File: src/rtl/rat_seq_irq_pkg.sv
// Shared types and constants for the RAT sequencer with prioritised interrupts.
// No logic lives here; pure declarations.
// Imported by the interface, the priority sub-module and the sequencer top.
package rat_pkg;

  typedef enum logic [2:0] {
    ST_INIT   = 3'd0,
    ST_FETCH  = 3'd1,
    ST_EXEC   = 3'd2,
    ST_IOWAIT = 3'd3,
    ST_INTRPT = 3'd4
  } seq_state_t;

  localparam logic [9:0] RAT_DEFAULT_VEC = 10'h3FF;
  localparam int         RAT_MAX_IRQ     = 16;
  // Winner index width is sized for the largest legal source count so it
  // never collapses to zero bits when NUM_IRQ is 1.
  localparam int         RAT_IDX_W       = $clog2(RAT_MAX_IRQ);

endpackage

File: src/rtl/rat_seq_irq_if.sv
// Control bundle between the sequencer and the decoder/datapath.
// master = sequencer (drives strobes, vector, ack, flags, state).
// slave  = decoder/datapath side (drives IRQs, flag ops, IO handshake).
interface rat_seq_irq_if #(
  parameter int NUM_IRQ = 4,
  parameter int PC_W    = 10
);

  logic [NUM_IRQ-1:0]   IRQ;
  logic                 I_SET;
  logic                 I_CLR;
  logic                 IO_REQ;
  logic                 IO_RDY;
  logic                 PC_RST;
  logic                 PC_INC;
  logic                 EXEC_EN;
  logic                 INTR_ACTIVE;
  logic [PC_W-1:0]      VECTOR;
  logic [NUM_IRQ-1:0]   IRQ_ACK;
  logic                 I_FLAG;
  logic                 IO_TIMEOUT;
  rat_pkg::seq_state_t  STATE;

  modport master (
    input  IRQ, I_SET, I_CLR, IO_REQ, IO_RDY,
    output PC_RST, PC_INC, EXEC_EN, INTR_ACTIVE, VECTOR, IRQ_ACK,
           I_FLAG, IO_TIMEOUT, STATE
  );

  modport slave (
    output IRQ, I_SET, I_CLR, IO_REQ, IO_RDY,
    input  PC_RST, PC_INC, EXEC_EN, INTR_ACTIVE, VECTOR, IRQ_ACK,
           I_FLAG, IO_TIMEOUT, STATE
  );

endinterface

File: src/rtl/rat_irq_prio.sv
// Interrupt front end: edge detect, edge pending latches, lowest-index priority pick.
// Latency: level sources pend combinationally; edge sources pend one clock after the edge.
// No backpressure: an edge pending bit holds until acknowledged; a new edge in the ack cycle wins.
module rat_irq_prio
  import rat_pkg::*;
#(
  parameter int                 NUM_IRQ   = 4,
  parameter logic [NUM_IRQ-1:0] EDGE_MASK = '0
) (
  input  logic                 clk_i,
  input  logic                 rst_ni,
  input  logic [NUM_IRQ-1:0]   irq_i,
  input  logic [NUM_IRQ-1:0]   ack_i,
  output logic                 any_pending_o,
  output logic [RAT_IDX_W-1:0] winner_o,
  output logic [NUM_IRQ-1:0]   onehot_o
);

  logic [NUM_IRQ-1:0] irq_q;
  logic [NUM_IRQ-1:0] edge_pend_q;
  logic [NUM_IRQ-1:0] edge_pend_d;
  logic [NUM_IRQ-1:0] pending;

  // Edge latch: clear on ack, but a fresh rising edge in the same cycle re-arms it.
  always_comb begin
    edge_pend_d = EDGE_MASK & ((edge_pend_q & ~ack_i) | (irq_i & ~irq_q));
  end

  // History of the request lines and the edge latches.
  always_ff @(posedge clk_i or negedge rst_ni) begin
    if (!rst_ni) begin
      irq_q       <= '0;
      edge_pend_q <= '0;
    end else begin
      irq_q       <= irq_i;
      edge_pend_q <= edge_pend_d;
    end
  end

  assign pending       = (EDGE_MASK & edge_pend_q) | (~EDGE_MASK & irq_i);
  assign any_pending_o = |pending;

  // Lowest index wins: scan downward so the last hit is the smallest index.
  always_comb begin
    winner_o = '0;
    onehot_o = '0;
    for (int i = NUM_IRQ - 1; i >= 0; i--) begin
      if (pending[i]) begin
        winner_o    = RAT_IDX_W'(i);
        onehot_o    = '0;
        onehot_o[i] = 1'b1;
      end
    end
  end

endmodule

File: src/rtl/rat_seq.sv
// RAT sequencer: INIT/FETCH/EXEC/IOWAIT/INTRPT with prioritised interrupts and IO wait-states.
// Latency: 2 cycles per instruction, +k IO wait cycles, +1 when an interrupt is taken.
// Backpressure: IO_RDY low stalls in IOWAIT; with RAT_IO_TIMEOUT_EN the stall is capped at WAIT_MAX cycles.
module rat_seq_irq
  import rat_pkg::*;
#(
  parameter int                 NUM_IRQ   = 4,
  parameter logic [NUM_IRQ-1:0] EDGE_MASK = '0,
  parameter int                 PC_W      = 10,
  parameter logic [PC_W-1:0]    VEC_BASE  = PC_W'(RAT_DEFAULT_VEC),
  parameter int                 WAIT_MAX  = 16
) (
  input  logic          CLK,
  input  logic          RESET_N,
  rat_seq_irq_if.master bus
);

  if (WAIT_MAX < 2) begin : g_wait_chk
    $error("rat_seq_irq: WAIT_MAX must be at least 2");
  end
  if (NUM_IRQ < 1 || NUM_IRQ > RAT_MAX_IRQ) begin : g_irq_chk
    $error("rat_seq_irq: NUM_IRQ out of range");
  end

  seq_state_t state_q, state_d;
  logic       iflag_q, iflag_d;
  logic       pc_rst_q, pc_inc_q, intr_q;
  logic       exec_en, io_tmo, take;

  logic                 any_pending;
  logic [RAT_IDX_W-1:0] winner;
  logic [NUM_IRQ-1:0]   winner_oh;
  logic [NUM_IRQ-1:0]   ack;

`ifdef RAT_IO_TIMEOUT_EN
  localparam int CNT_W = $clog2(WAIT_MAX);
  logic [CNT_W-1:0] cnt_q, cnt_d;
`endif

  rat_irq_prio #(
    .NUM_IRQ   (NUM_IRQ),
    .EDGE_MASK (EDGE_MASK)
  ) u_prio (
    .clk_i         (CLK),
    .rst_ni        (RESET_N),
    .irq_i         (bus.IRQ),
    .ack_i         (ack),
    .any_pending_o (any_pending),
    .winner_o      (winner),
    .onehot_o      (winner_oh)
  );

  // The decoder's own flag op counts toward the decision made in the same cycle.
  assign take = any_pending & (iflag_q | bus.I_SET) & ~bus.I_CLR;

  // Next-state, final-cycle detection and flag update.
  always_comb begin
    state_d = state_q;
    exec_en = 1'b0;
    io_tmo  = 1'b0;
    iflag_d = iflag_q;
`ifdef RAT_IO_TIMEOUT_EN
    cnt_d   = cnt_q;
`endif
    case (state_q)
      ST_INIT:   state_d = ST_FETCH;
      ST_FETCH:  state_d = ST_EXEC;
      ST_EXEC: begin
        if (bus.IO_REQ && !bus.IO_RDY) begin
          state_d = ST_IOWAIT;
`ifdef RAT_IO_TIMEOUT_EN
          cnt_d   = '0;
`endif
        end else begin
          exec_en = 1'b1;
        end
      end
      ST_IOWAIT: begin
`ifdef RAT_IO_TIMEOUT_EN
        cnt_d = cnt_q + CNT_W'(1);
`endif
        if (bus.IO_RDY) begin
          exec_en = 1'b1;
`ifdef RAT_IO_TIMEOUT_EN
        end else if (cnt_q == CNT_W'(WAIT_MAX - 1)) begin
          exec_en = 1'b1;
          io_tmo  = 1'b1;
`endif
        end
      end
      ST_INTRPT: begin
        state_d = ST_FETCH;
        iflag_d = 1'b0;
      end
      default:   state_d = ST_INIT;
    endcase

    if (exec_en) begin
      state_d = take ? ST_INTRPT : ST_FETCH;
      if (bus.I_CLR) begin
        iflag_d = 1'b0;
      end else if (bus.I_SET) begin
        iflag_d = 1'b1;
      end
    end
  end

  // Sequencer state, interrupt-enable flag, wait counter and registered strobes.
  always_ff @(posedge CLK or negedge RESET_N) begin
    if (!RESET_N) begin
      state_q  <= ST_INIT;
      iflag_q  <= 1'b0;
      pc_rst_q <= 1'b1;
      pc_inc_q <= 1'b0;
      intr_q   <= 1'b0;
`ifdef RAT_IO_TIMEOUT_EN
      cnt_q    <= '0;
`endif
    end else begin
      state_q  <= state_d;
      iflag_q  <= iflag_d;
      pc_rst_q <= (state_d == ST_INIT);
      pc_inc_q <= (state_d == ST_FETCH);
      intr_q   <= (state_d == ST_INTRPT);
`ifdef RAT_IO_TIMEOUT_EN
      cnt_q    <= cnt_d;
`endif
    end
  end

  // The winner is re-evaluated in the entry cycle itself, so ack and vector track it.
  assign ack = intr_q ? winner_oh : '0;

  assign bus.PC_RST      = pc_rst_q;
  assign bus.PC_INC      = pc_inc_q;
  assign bus.EXEC_EN     = exec_en;
  assign bus.INTR_ACTIVE = intr_q;
  assign bus.IRQ_ACK     = ack;
  assign bus.VECTOR      = intr_q ? (VEC_BASE - PC_W'(winner)) : '0;
  assign bus.I_FLAG      = iflag_q;
  assign bus.IO_TIMEOUT  = io_tmo;
  assign bus.STATE       = state_q;

endmodule

File: src/flat_wrapper.sv
// flat-port wrapper written by rule: the top's interface ports become plain ports
module rat_seq_irq_flat import rat_pkg::*;
#(
  parameter int                 NUM_IRQ   = 4,
  parameter logic [NUM_IRQ-1:0] EDGE_MASK = '0,
  parameter int                 PC_W      = 10,
  parameter logic [PC_W-1:0]    VEC_BASE  = PC_W'(RAT_DEFAULT_VEC),
  parameter int                 WAIT_MAX  = 16
)
  (CLK, RESET_N, bus_IRQ, bus_I_SET, bus_I_CLR, bus_IO_REQ, bus_IO_RDY, bus_PC_RST, bus_PC_INC, bus_EXEC_EN, bus_INTR_ACTIVE, bus_VECTOR, bus_IRQ_ACK, bus_I_FLAG, bus_IO_TIMEOUT, bus_STATE);
  rat_seq_irq_if #(.NUM_IRQ(NUM_IRQ), .PC_W(PC_W)) bus_i ();
  input  logic CLK;
  input  logic RESET_N;
  input wire logic [$bits(bus_i.IRQ)-1:0] bus_IRQ;
  input wire logic [$bits(bus_i.I_SET)-1:0] bus_I_SET;
  input wire logic [$bits(bus_i.I_CLR)-1:0] bus_I_CLR;
  input wire logic [$bits(bus_i.IO_REQ)-1:0] bus_IO_REQ;
  input wire logic [$bits(bus_i.IO_RDY)-1:0] bus_IO_RDY;
  output wire logic [$bits(bus_i.PC_RST)-1:0] bus_PC_RST;
  output wire logic [$bits(bus_i.PC_INC)-1:0] bus_PC_INC;
  output wire logic [$bits(bus_i.EXEC_EN)-1:0] bus_EXEC_EN;
  output wire logic [$bits(bus_i.INTR_ACTIVE)-1:0] bus_INTR_ACTIVE;
  output wire logic [$bits(bus_i.VECTOR)-1:0] bus_VECTOR;
  output wire logic [$bits(bus_i.IRQ_ACK)-1:0] bus_IRQ_ACK;
  output wire logic [$bits(bus_i.I_FLAG)-1:0] bus_I_FLAG;
  output wire logic [$bits(bus_i.IO_TIMEOUT)-1:0] bus_IO_TIMEOUT;
  output wire logic [$bits(bus_i.STATE)-1:0] bus_STATE;
  assign bus_i.IRQ = bus_IRQ;
  assign bus_i.I_SET = bus_I_SET;
  assign bus_i.I_CLR = bus_I_CLR;
  assign bus_i.IO_REQ = bus_IO_REQ;
  assign bus_i.IO_RDY = bus_IO_RDY;
  assign bus_PC_RST = bus_i.PC_RST;
  assign bus_PC_INC = bus_i.PC_INC;
  assign bus_EXEC_EN = bus_i.EXEC_EN;
  assign bus_INTR_ACTIVE = bus_i.INTR_ACTIVE;
  assign bus_VECTOR = bus_i.VECTOR;
  assign bus_IRQ_ACK = bus_i.IRQ_ACK;
  assign bus_I_FLAG = bus_i.I_FLAG;
  assign bus_IO_TIMEOUT = bus_i.IO_TIMEOUT;
  assign bus_STATE = bus_i.STATE;
  rat_seq_irq #(.NUM_IRQ(NUM_IRQ), .EDGE_MASK(EDGE_MASK), .PC_W(PC_W), .VEC_BASE(VEC_BASE), .WAIT_MAX(WAIT_MAX)) u_core (.CLK(CLK), .RESET_N(RESET_N), .bus(bus_i));
endmodule
File: config.mk
export PLATFORM = ihp-sg13g2
export DESIGN_NAME = rat_seq_irq_flat
export DESIGN_NICKNAME = d
export VERILOG_FILES = /design/src/rtl/rat_seq_irq_pkg.sv /design/src/rtl/rat_seq_irq_if.sv /design/src/rtl/rat_irq_prio.sv /design/src/rtl/rat_seq.sv /design/src/flat_wrapper.sv
export SDC_FILE = /design/constraint.sdc
export NUM_CORES = 1
export LEC_CHECK = 0
export BUFFER_PORTS_ARGS = -buffer_cell sg13g2_buf_1
export CELL_PAD_IN_SITES_DETAIL_PLACEMENT = 1
export CELL_PAD_IN_SITES_GLOBAL_PLACEMENT = 2
export CORE_AREA = 35 35 98 101
export CTS_CLUSTER_DIAMETER = 150
export DETAILED_ROUTE_END_ITERATION = 12
export DIE_AREA = 0 0 133 136
export PLACE_DENSITY = 0.76
export SLEW_MARGIN = 10
export SYNTH_ARGS = -nofsm -noshare
export SYNTH_HDL_FRONTEND = slang
export SYNTH_SLANG_ARGS = --single-unit
export TNS_END_PERCENT = 30
File: constraint.sdc
create_clock -name CLK -period 0.9 [get_ports CLK]
set_clock_uncertainty 0.15 [all_clocks]
set_input_delay 0.09 -clock CLK [delete_from_list [all_inputs] [get_ports CLK]]
set_output_delay 0.09 -clock CLK [all_outputs]
set_load 0.01 [all_outputs]
-- Word level (Yosys, flattened, before mapping)
Index checks and enable logic that the tools add are counted.
Widths: inputs -> output; s select.
- word-level logic and storage cells: 43
- bits in latches: 0
- bits in writable memories: 0
- memory bits (read-only): 0
- memories: 0
- register bits: 7
- eq/ne operators: 6
- reductions and logical operators: 6
- bitwise operators: 4
- div/mod/pow operators: 0
- mux-type cells: 21
- shift operators: 0
- $add $sub $neg: 1
- magnitude comparators: 0
- $mul: 0
- operators with widths (cell ; number):
    $mux 4 ; 5
    $pmux 3 s4 ; 1
    $mux 10 ; 1
    $mux 3 ; 3
    $mux 2 ; 4
    $eq 3x1->1 const B ; 2
    $eq 3x2->1 const B ; 2
    $eq 3x3->1 const B ; 2
    $logic_not 3->1 ; 2
    $mux 1 ; 6
    $reduce_or 4->1 ; 1
    $sub 1x3->4 const A ; 1
    $and 1x1->1 ; 2
    $pmux 1 s2 ; 1
    $reduce_or 2->1 ; 1
    $logic_and 1x1->1 ; 1
    $logic_not 1->1 ; 1
    $not 1->1 ; 1
    $or 1x1->1 ; 1

-- Longest topological paths before layout
Gate-level depths: netlist of the first run.
- depth in word-level cells: 6
- mapped depth: 4
- depth with buffers taken out: 4

-- Cells and area by module
From an unflattened synthesis of the first run, not the netlist that was laid out.
- cells, all modules: 59
- area total of the unflattened synthesis: 756.5 um^2
- by module, submodules not included (module ; seq. area each (um^2) ; cells each ; area an instance (um^2) ; times used):
    rat_seq_irq ; 293.9 ; 44 ; 631.3 ; 1
    rat_irq_prio ; 0.0 ; 15 ; 125.2 ; 1

-- Worst setup path before layout of the first run
No wires, ideal clock.
- path type: reg2reg
- from: register, netlist name u_core.bus.INTR_ACTIVE
- to: register u_core.intr_q, in the netlist u_core.bus.INTR_ACTIVE
- cell stages (with the launch flop): 5
- buffers on the path: 0
- data arrival time: 0.671 ns
- required time: 0.633 ns
- path slack: -0.038 ns
- library setup time: 0.117 ns
- cells stage by stage: dfrbpq_1 -> nand2b_2 -> a21o_2 -> inv_4 -> and2_1
- RTL lines (what ; line ; source):
    end signal, assigned ; rat_seq.sv:124 ; intr_q <= (state_d == ST_INTRPT);
    end, declared ; rat_seq.sv:27 ; logic pc_rst_q, pc_inc_q, intr_q;

==> key figures, run 1 <==
Status
  • Run status: finished, violations left
  • Violations in the final reports: negative setup slack

Worst setup path
  • Startpoint kind of the worst setup timing path: flip-flop
  • Reg2reg setup slack: -20 ps
  • Maximum net fanout on the critical path: 4
  • Worst setup path start: u_core.bus.INTR_ACTIVE
  • Number of cells traversed by the worst register-to-register path: 4
  • Worst reg2reg path endpoint: u_core.bus.PC_INC
  • Critical path destination: bus_EXEC_EN
  • Setup crit end kind: primary output
  • Reg2reg start: u_core.bus.INTR_ACTIVE
  • Crit Path Class: flip-flop to primary output
  • CP arrival: 710 ps
  • Required arrival time at the worst endpoint: about 660 ps

Global route
  • Metal2 layer usage reported by global route: about 6.1%
  • Remaining global-route overflow: 0
  • Number of antenna violations at the first check in global routing: 0
  • Global routing usage on Metal3: 3.09%
  • Largest net degree at the start of global routing: 9
  • Most heavily used metal layer in global routing: Metal2
  • Wire length of the first global-routing pass: 3.95 mm
  • Via count of the first global-routing pass: 443
  • Metal4 global-route usage: 0%
  • GRT Overall Usage: about 2.2%

Drt
  • Vias after detailed routing: 411
  • TritonRoute pass-1 iters: 3
  • Antenna violation net count after detailed routing: 0
  • Final wirelength: 2.84 mm
  • DRC: 0
  • Average detailed-routed wire length per instance: 32.6 um
  • Starting DRT DRC Count: 13
  • Per-cell via count in the routed design: 4.72

Finish
  • Number of non-filler instances in the completed layout: 87
  • # nets final: 98
  • Layout area overhead: 50.4%
  • Share of post-route cells with drive strength above 1: 34.5%
  • Number of antenna cells inserted: 0
  • Post-layout util: 27.1%

Logic synthesis
  • Nets in the synthesized netlist: just over 60
  • Total standard cell area after synthesis: between 600 and 700 um2
  • Post-synthesis sequential area ratio: approximately 43%
  • Count of cell types in the netlist: 21
  • Flip-flop and latch count after synthesis: 6
  • Synth top area share: 43.0%
  • Synth area leaders: dfrbpq_1 43%, buf_1 11%, nor2_1 5.3%
  • Syn Inst Count: 51
  • Per-instance average area after synthesis: between 10 and 15 um2
  • Post-synth top area cell: dfrbpq_1
  • Synthesis Warnings: 1

STA
  • Final Critical Period: 947 ps
  • Headroom to the max-slew limit: 91.6%
  • Setup violations, final: 8
  • Least-Margin Pin Slew: 212 ps
  • Pins over their fanout limit: 0
  • Max Clk Rate: 1.06 GHz
  • Number of max-slew violations in the final report: 0
  • RSZ-0062 raised after global routing: yes
  • Post-layout worst setup margin: -47.2 ps
  • Final number of hold-violating endpoints: 0
  • Final Cycle Share: 105%

Min path
  • Count of cells along the worst hold path: 3
  • Classification of the worst-slack hold path: input port to flip-flop

Clocking
  • Clock tree from TritonCTS: built
  • Maximum clock insertion buffer count: 2
  • Insertion delay of the later-clocked pin in the worst-skew pair: ~140 ps
  • Cell chosen for the clock root: buf_2
  • CTS clock-pin slew for the worst setup and hold paths: 40 ps
  • TritonCTS buffer count: 3
  • Htree depth: 1
  • Number of sinks driven by the clock tree: 6

Floorplanning
  • Area of the die: 18100 um2
  • Number of ports placed on the die boundary: 33
  • Die height: 136 um
  • Placeable Area: 3800 um2
  • Placement Rows: 16
  • Tap cell instance count: 0
  • Die width: 133 um
  • Initial Util: 18.0%

Place
  • Port Buffers: 31
  • Post-Place Cells: 75
  • Routability congestion estimate: 0.471
  • DP Wirelength: 2.43 mm

Run
  • Number of max-capacitance violations reported: 0

Power
  • Leakage component of the power: ~170 nW
  • VDD IR-drop max: 0.00464 V
  • Power density over the cells: around 1200 nW/um2
-- worst min-delay path by stage --
stage,start,endpoint
finish,bus_I_CLR,u_core.bus.INTR_ACTIVE
CTS,bus_I_CLR,u_core.bus.INTR_ACTIVE
global placement,bus_I_CLR,u_core.bus.I_FLAG
global route,bus_I_CLR,u_core.bus.INTR_ACTIVE
floorplan,bus_I_CLR,u_core.bus.I_FLAG
detailed placement,bus_I_CLR,u_core.bus.I_FLAG
-- per-stage QoR --
step	setup slack, ps	hold slack (ps)	cell area (um2)	setup TNS, ps	power, mW
2_1_floorplan	20.0	18.8	686	0	0.797
3_3_place_gp	50.2	104	860	0	0.985
3_5_place_dp	45.5	110	860	0	0.991
4_1_cts	-39.3	29.7	1010	-111	1.25
5_1_grt	-87.1	46.2	1030	-807	1.33
6_report	-47.2	40.1	1030	-150	1.24
-- synth_stat cells (all sizes together) --
master / count
nand2b: 1
o21ai: 3
nor2b: 1
nor3: 3
tielo: 1
or2: 2
dfrbpq: 6
and4: 1
nand3b: 1
inv: 7
a21o: 2
buf: 10
a22oi: 2
and3: 1
nand2: 2
nor4: 1
nor2: 5
and2: 2
-- flip-flops by register name, summed over array words and instances (netlist names) --
signal / count
u_core.bus.PC_RST: 1
u_core.bus.PC_INC: 1
u_core.bus.I_FLAG: 1
u_core.bus.INTR_ACTIVE: 1
u_core.bus.STATE: 2
-- kinds of logic after synthesis --
| group | after synthesis | share of synthesized area (%) |
|---|---|---|
| other | 1 | 1.06 |
| and+or+nand+nor | 20 | 27.9 |
| DFF | 6 | 43.0 |
| buffers and inverters | 17 | 17.0 |
| AOI/OAI and AO/OA | 7 | 11.1 |
-- routing by layer --
layer	part of all wire, %	wire length, um
Metal2	64	1820
Metal4	0.42	12
Metal5	0	0
Metal3	35	1010
-- cell usage in the layout (no fill, tap or decap), types with 2 or more instances in the layout --
master,n
and2_1,2
nor2_1,5
inv_1,5
dfrbpq_2,2
buf_2,19
nor3_1,2
dfrbpq_1,4
buf_1,24
a22oi_1,2
o21ai_1,3
-- power by group --
group          switching, mW  internal, mW
Clock                 0.0629        0.0779
Sequential            0.0377         0.509
Combinational          0.290         0.264
-- critical path: stages (launching register included) --
cell and delay, ps:
dfrbpq_2 200, nand2b_2 110, a21o_2 160, inv_4 30, buf_8 70
-- cell type report --
class | count | area [um2]
clock buffers | 4 | 34.5
inverters | 7 | 45.4
repair buffers | 42 | 367
multi-input cells | 27 | 278
flip-flops and latches | 6 | 298
fillers | 308 | 2770
tie cells | 1 | 7.26
-- timing repair --
item                                    4_1_cts  5_1_grt
endpoints found under the setup margin       13       20
resized for setup                            21        2
pin swaps                                     2        0
hold endpoints to repair                      1        0
setup buffers                                 6        1
hold buffers                                  1        0
No activity file was read; power rests on OpenSTA's default activity.
==> inputs of run 2 (changes only) <==
Settings changed: BUFFER_PORTS_ARGS -buffer_cell sg13g2_buf_1 to -buffer_cell sg13g2_buf_2, SLEW_MARGIN 10 to default.
Clock period 0.9 ns to 0.8 ns, I/O delays scaled along.
==> run 2 against run 1 <==
Against the previous run: the run still ends with negative setup slack unresolved; final area up 16%; die area did not move; power up 26%; worst hold slack got worse by 34 ps; critical path depth unchanged; clock power increased by 15%; sequential power grew 12%; non-clock buffer count increased by 11; sequential share of layout area decreased by 3.9 points; count of clock-buffer cells in the layout did not move; flip-flop and latch count unchanged; combinational power increased by 43%; critical endpoint unchanged; largest cell class unchanged; highest routed layer is now Metal3.
==> key figures, run 2 (synthesis results as in run 1) <==
Status
  • Run status: finished, violations left (unchanged)
  • Violations in the final reports: negative setup slack (unchanged)

Drt
  • Antenna violation net count after detailed routing: 0 (unchanged)
  • Highest routed layer: Metal3 (was Metal4)
  • TritonRoute pass-1 iters: 2 (was 3)
  • Vias after detailed routing: 452 (was 411)
  • Metal2 Wirelength: 1.97 mm (was 1.82 mm)
  • Starting DRT DRC Count: 12 (was 13)
  • Average detailed-routed wire length per instance: 29.9 um (was 32.6 um)
  • Final wirelength: 2.93 mm (was 2.84 mm)
  • Metal4 routed wirelength: 0 um (was 12 um)
  • DRC: 0 (unchanged)
  • Per-cell via count in the routed design: 4.61 (was 4.72)
  • Metal3 WL: 959 um (was 1.01 mm)

STA
  • Worst slack on hold paths: 6.02 ps (was 40.1 ps)
  • Headroom to the max-slew limit: 91.8% (was 91.6%)
  • Final Cycle Share: 117%
  • Least-Margin Pin Slew: 205 ps (was 212 ps)
  • Final Critical Period: 938 ps
  • Setup violations, final: 22 (was 8)
  • Total negative setup slack: -1910 ps (was -150 ps)
  • Max Clk Rate: 1.07 GHz
  • Final number of hold-violating endpoints: 0 (unchanged)
  • Post-layout worst setup margin: -138 ps (was -47.2 ps)
  • Number of max-slew violations in the final report: 0 (unchanged)
  • RSZ-0062 raised after global routing: yes (unchanged)
  • Pins over their fanout limit: 0 (unchanged)

Place
  • DP Wirelength: 2.48 mm (was 2.43 mm)
  • Post-detailed-placement cell area: 1020 um2 (was 860 um2)
  • Port Buffers: 31 (unchanged)
  • Routability congestion estimate: 0.471 (about the same)
  • Worst setup slack before clock tree synthesis: -45.7 ps (was 45.5 ps)

Run
  • Number of max-capacitance violations reported: 0 (unchanged)

Power
  • Leakage component of the power: 160 nW (was 170 nW)
  • VDD IR-drop max: 0.00722 V (was 0.00464 V)
  • Power density over the cells: 1320 nW/um2 (was 1210 nW/um2)

Finish
  • Final std cell area, no fill: 1190 um2 (was 1030 um2)
  • Most common cell after layout, fill and taps aside: buf_2 (was buf_1)
  • Flip-flop count of the largest register, all copies and words added: 2 (unchanged)
  • Post-layout util: 31.3% (was 27.1%)
  • # nets final: 109 (was 98)
  • Layout area overhead: 74.0% (was 50.4%)
  • Most frequent cells in the layout: 33 x buf_2, 18 x buf_1, 5 x inv_1 (was 24 x buf_1, 19 x buf_2, 5 x nor2_1, 5 x inv_1, 4 x dfrbpq_1)
  • # fillers: 309 (was 308)
  • Share of post-route cells with drive strength above 1: 50.0% (was 34.5%)
  • Number of antenna cells inserted: 0 (unchanged)

Floorplanning
  • Initial Util: 18.0% (unchanged)
  • Die height: 136 um (unchanged)
  • Number of ports placed on the die boundary: 33 (unchanged)
  • Placeable Area: 3800 um2 (unchanged)
  • Tap cell instance count: 0 (unchanged)
  • Area of the die: 18100 um2 (unchanged)
  • Placement Rows: 16 (unchanged)
  • Die width: 133 um (unchanged)

Global route
  • Via count of the first global-routing pass: 508 (was 443)
  • Largest net degree at the start of global routing: 7 (was 9)
  • Wire length of the first global-routing pass: 4.06 mm (was 3.95 mm)
  • Remaining global-route overflow: 0 (unchanged)
  • GRT Overall Usage: 2.27% (was 2.20%)
  • Number of antenna violations at the first check in global routing: 0 (unchanged)

Clocking
  • Insertion delay of the later-clocked pin in the worst-skew pair: 150 ps (was 140 ps)
  • CTS clock-pin slew for the worst setup and hold paths: 40 ps (about the same)
  • Htree depth: 1 (unchanged)
  • Clock tree from TritonCTS: built (unchanged)
  • Maximum clock insertion buffer count: 2 (unchanged)
  • TritonCTS buffer count: 3 (unchanged)
  • Number of sinks driven by the clock tree: 6 (unchanged)
  • Cell chosen for the clock root: buf_2 (unchanged)

Worst setup path
  • Setup crit end kind: primary output (unchanged)
  • Maximum net fanout on the critical path: 3 (was 4)
  • Crit Path Class: flip-flop to primary output (unchanged)
  • Startpoint kind of the worst setup timing path: flip-flop (unchanged)
  • Required arrival time at the worst endpoint: 570 ps (was 660 ps)
  • CP arrival: 710 ps (about the same)

Min path
  • Classification of the worst-slack hold path: input port to asynchronous set/reset pin (was input port to flip-flop)
run 2: worst paths after layout:
path | start | to | slack [ps] | cells past startpoint
max | u_core.bus.INTR_ACTIVE | bus_EXEC_EN | -140 | 4
min | RESET_N | u_core.bus.PC_RST | 6 | 1
max reg2reg | u_core.bus.INTR_ACTIVE | u_core.bus.INTR_ACTIVE | -100 | 5
min reg2reg | u_core.bus.INTR_ACTIVE | u_core.bus.PC_RST | 200 | 2
max in group asynchronous | RESET_N | u_core.bus.I_FLAG | 470 | 1
min in group CLK | bus_I_CLR | u_core.bus.INTR_ACTIVE | 10 | 3
run 2: critical path: stages, from the launching register on:
cell	delay, ps
dfrbpq_2	190
nand2b_2	100
a21o_2	150
inv_4	40
buf_8	70
run 2: final cells by class:
cell class | instances | area, um2 | area share, %
clock buffers | 4 | 34.5 | 2.90
multi-input cells | 27 | 285 | 23.9
repair buffers | 53 | 521 | 43.7
inverters | 7 | 45.4 | 3.81
tie cells | 1 | 7.26 | 0.610
flip-flops and latches | 6 | 298 | 25.0
run 2: repair_timing:
action                                 4_1_cts  5_1_grt
gates resized for setup                      8        3
setup buffers                                6        1
pin swaps                                    4        0
setup endpoints to repair                   22       24
hold buffers                                 1        0
endpoints found under the hold margin        1        0
run 2: stage by stage:
step | std cells | power [mW]
after global placement | 86 | 1.24
after CTS | 97 | 1.57
final | 98 | 1.57
after global routing | 98 | 1.68
after detailed placement | 86 | 1.26
after floorplan | 51 | 0.897
run 2: where the power goes:
part	internal, mW	total, mW	switching, mW
registers	0.573	0.614	0.0407
logic	0.431	0.792	0.361
clock network	0.0877	0.162	0.0745
total	1.09	1.57	0.476
run 2: metal layers:
metal	vias up	track usage, %
Metal1	252	-
Metal2	200	6.44
Metal3	0	3.05
Metal4	0	0
Metal5	-	0
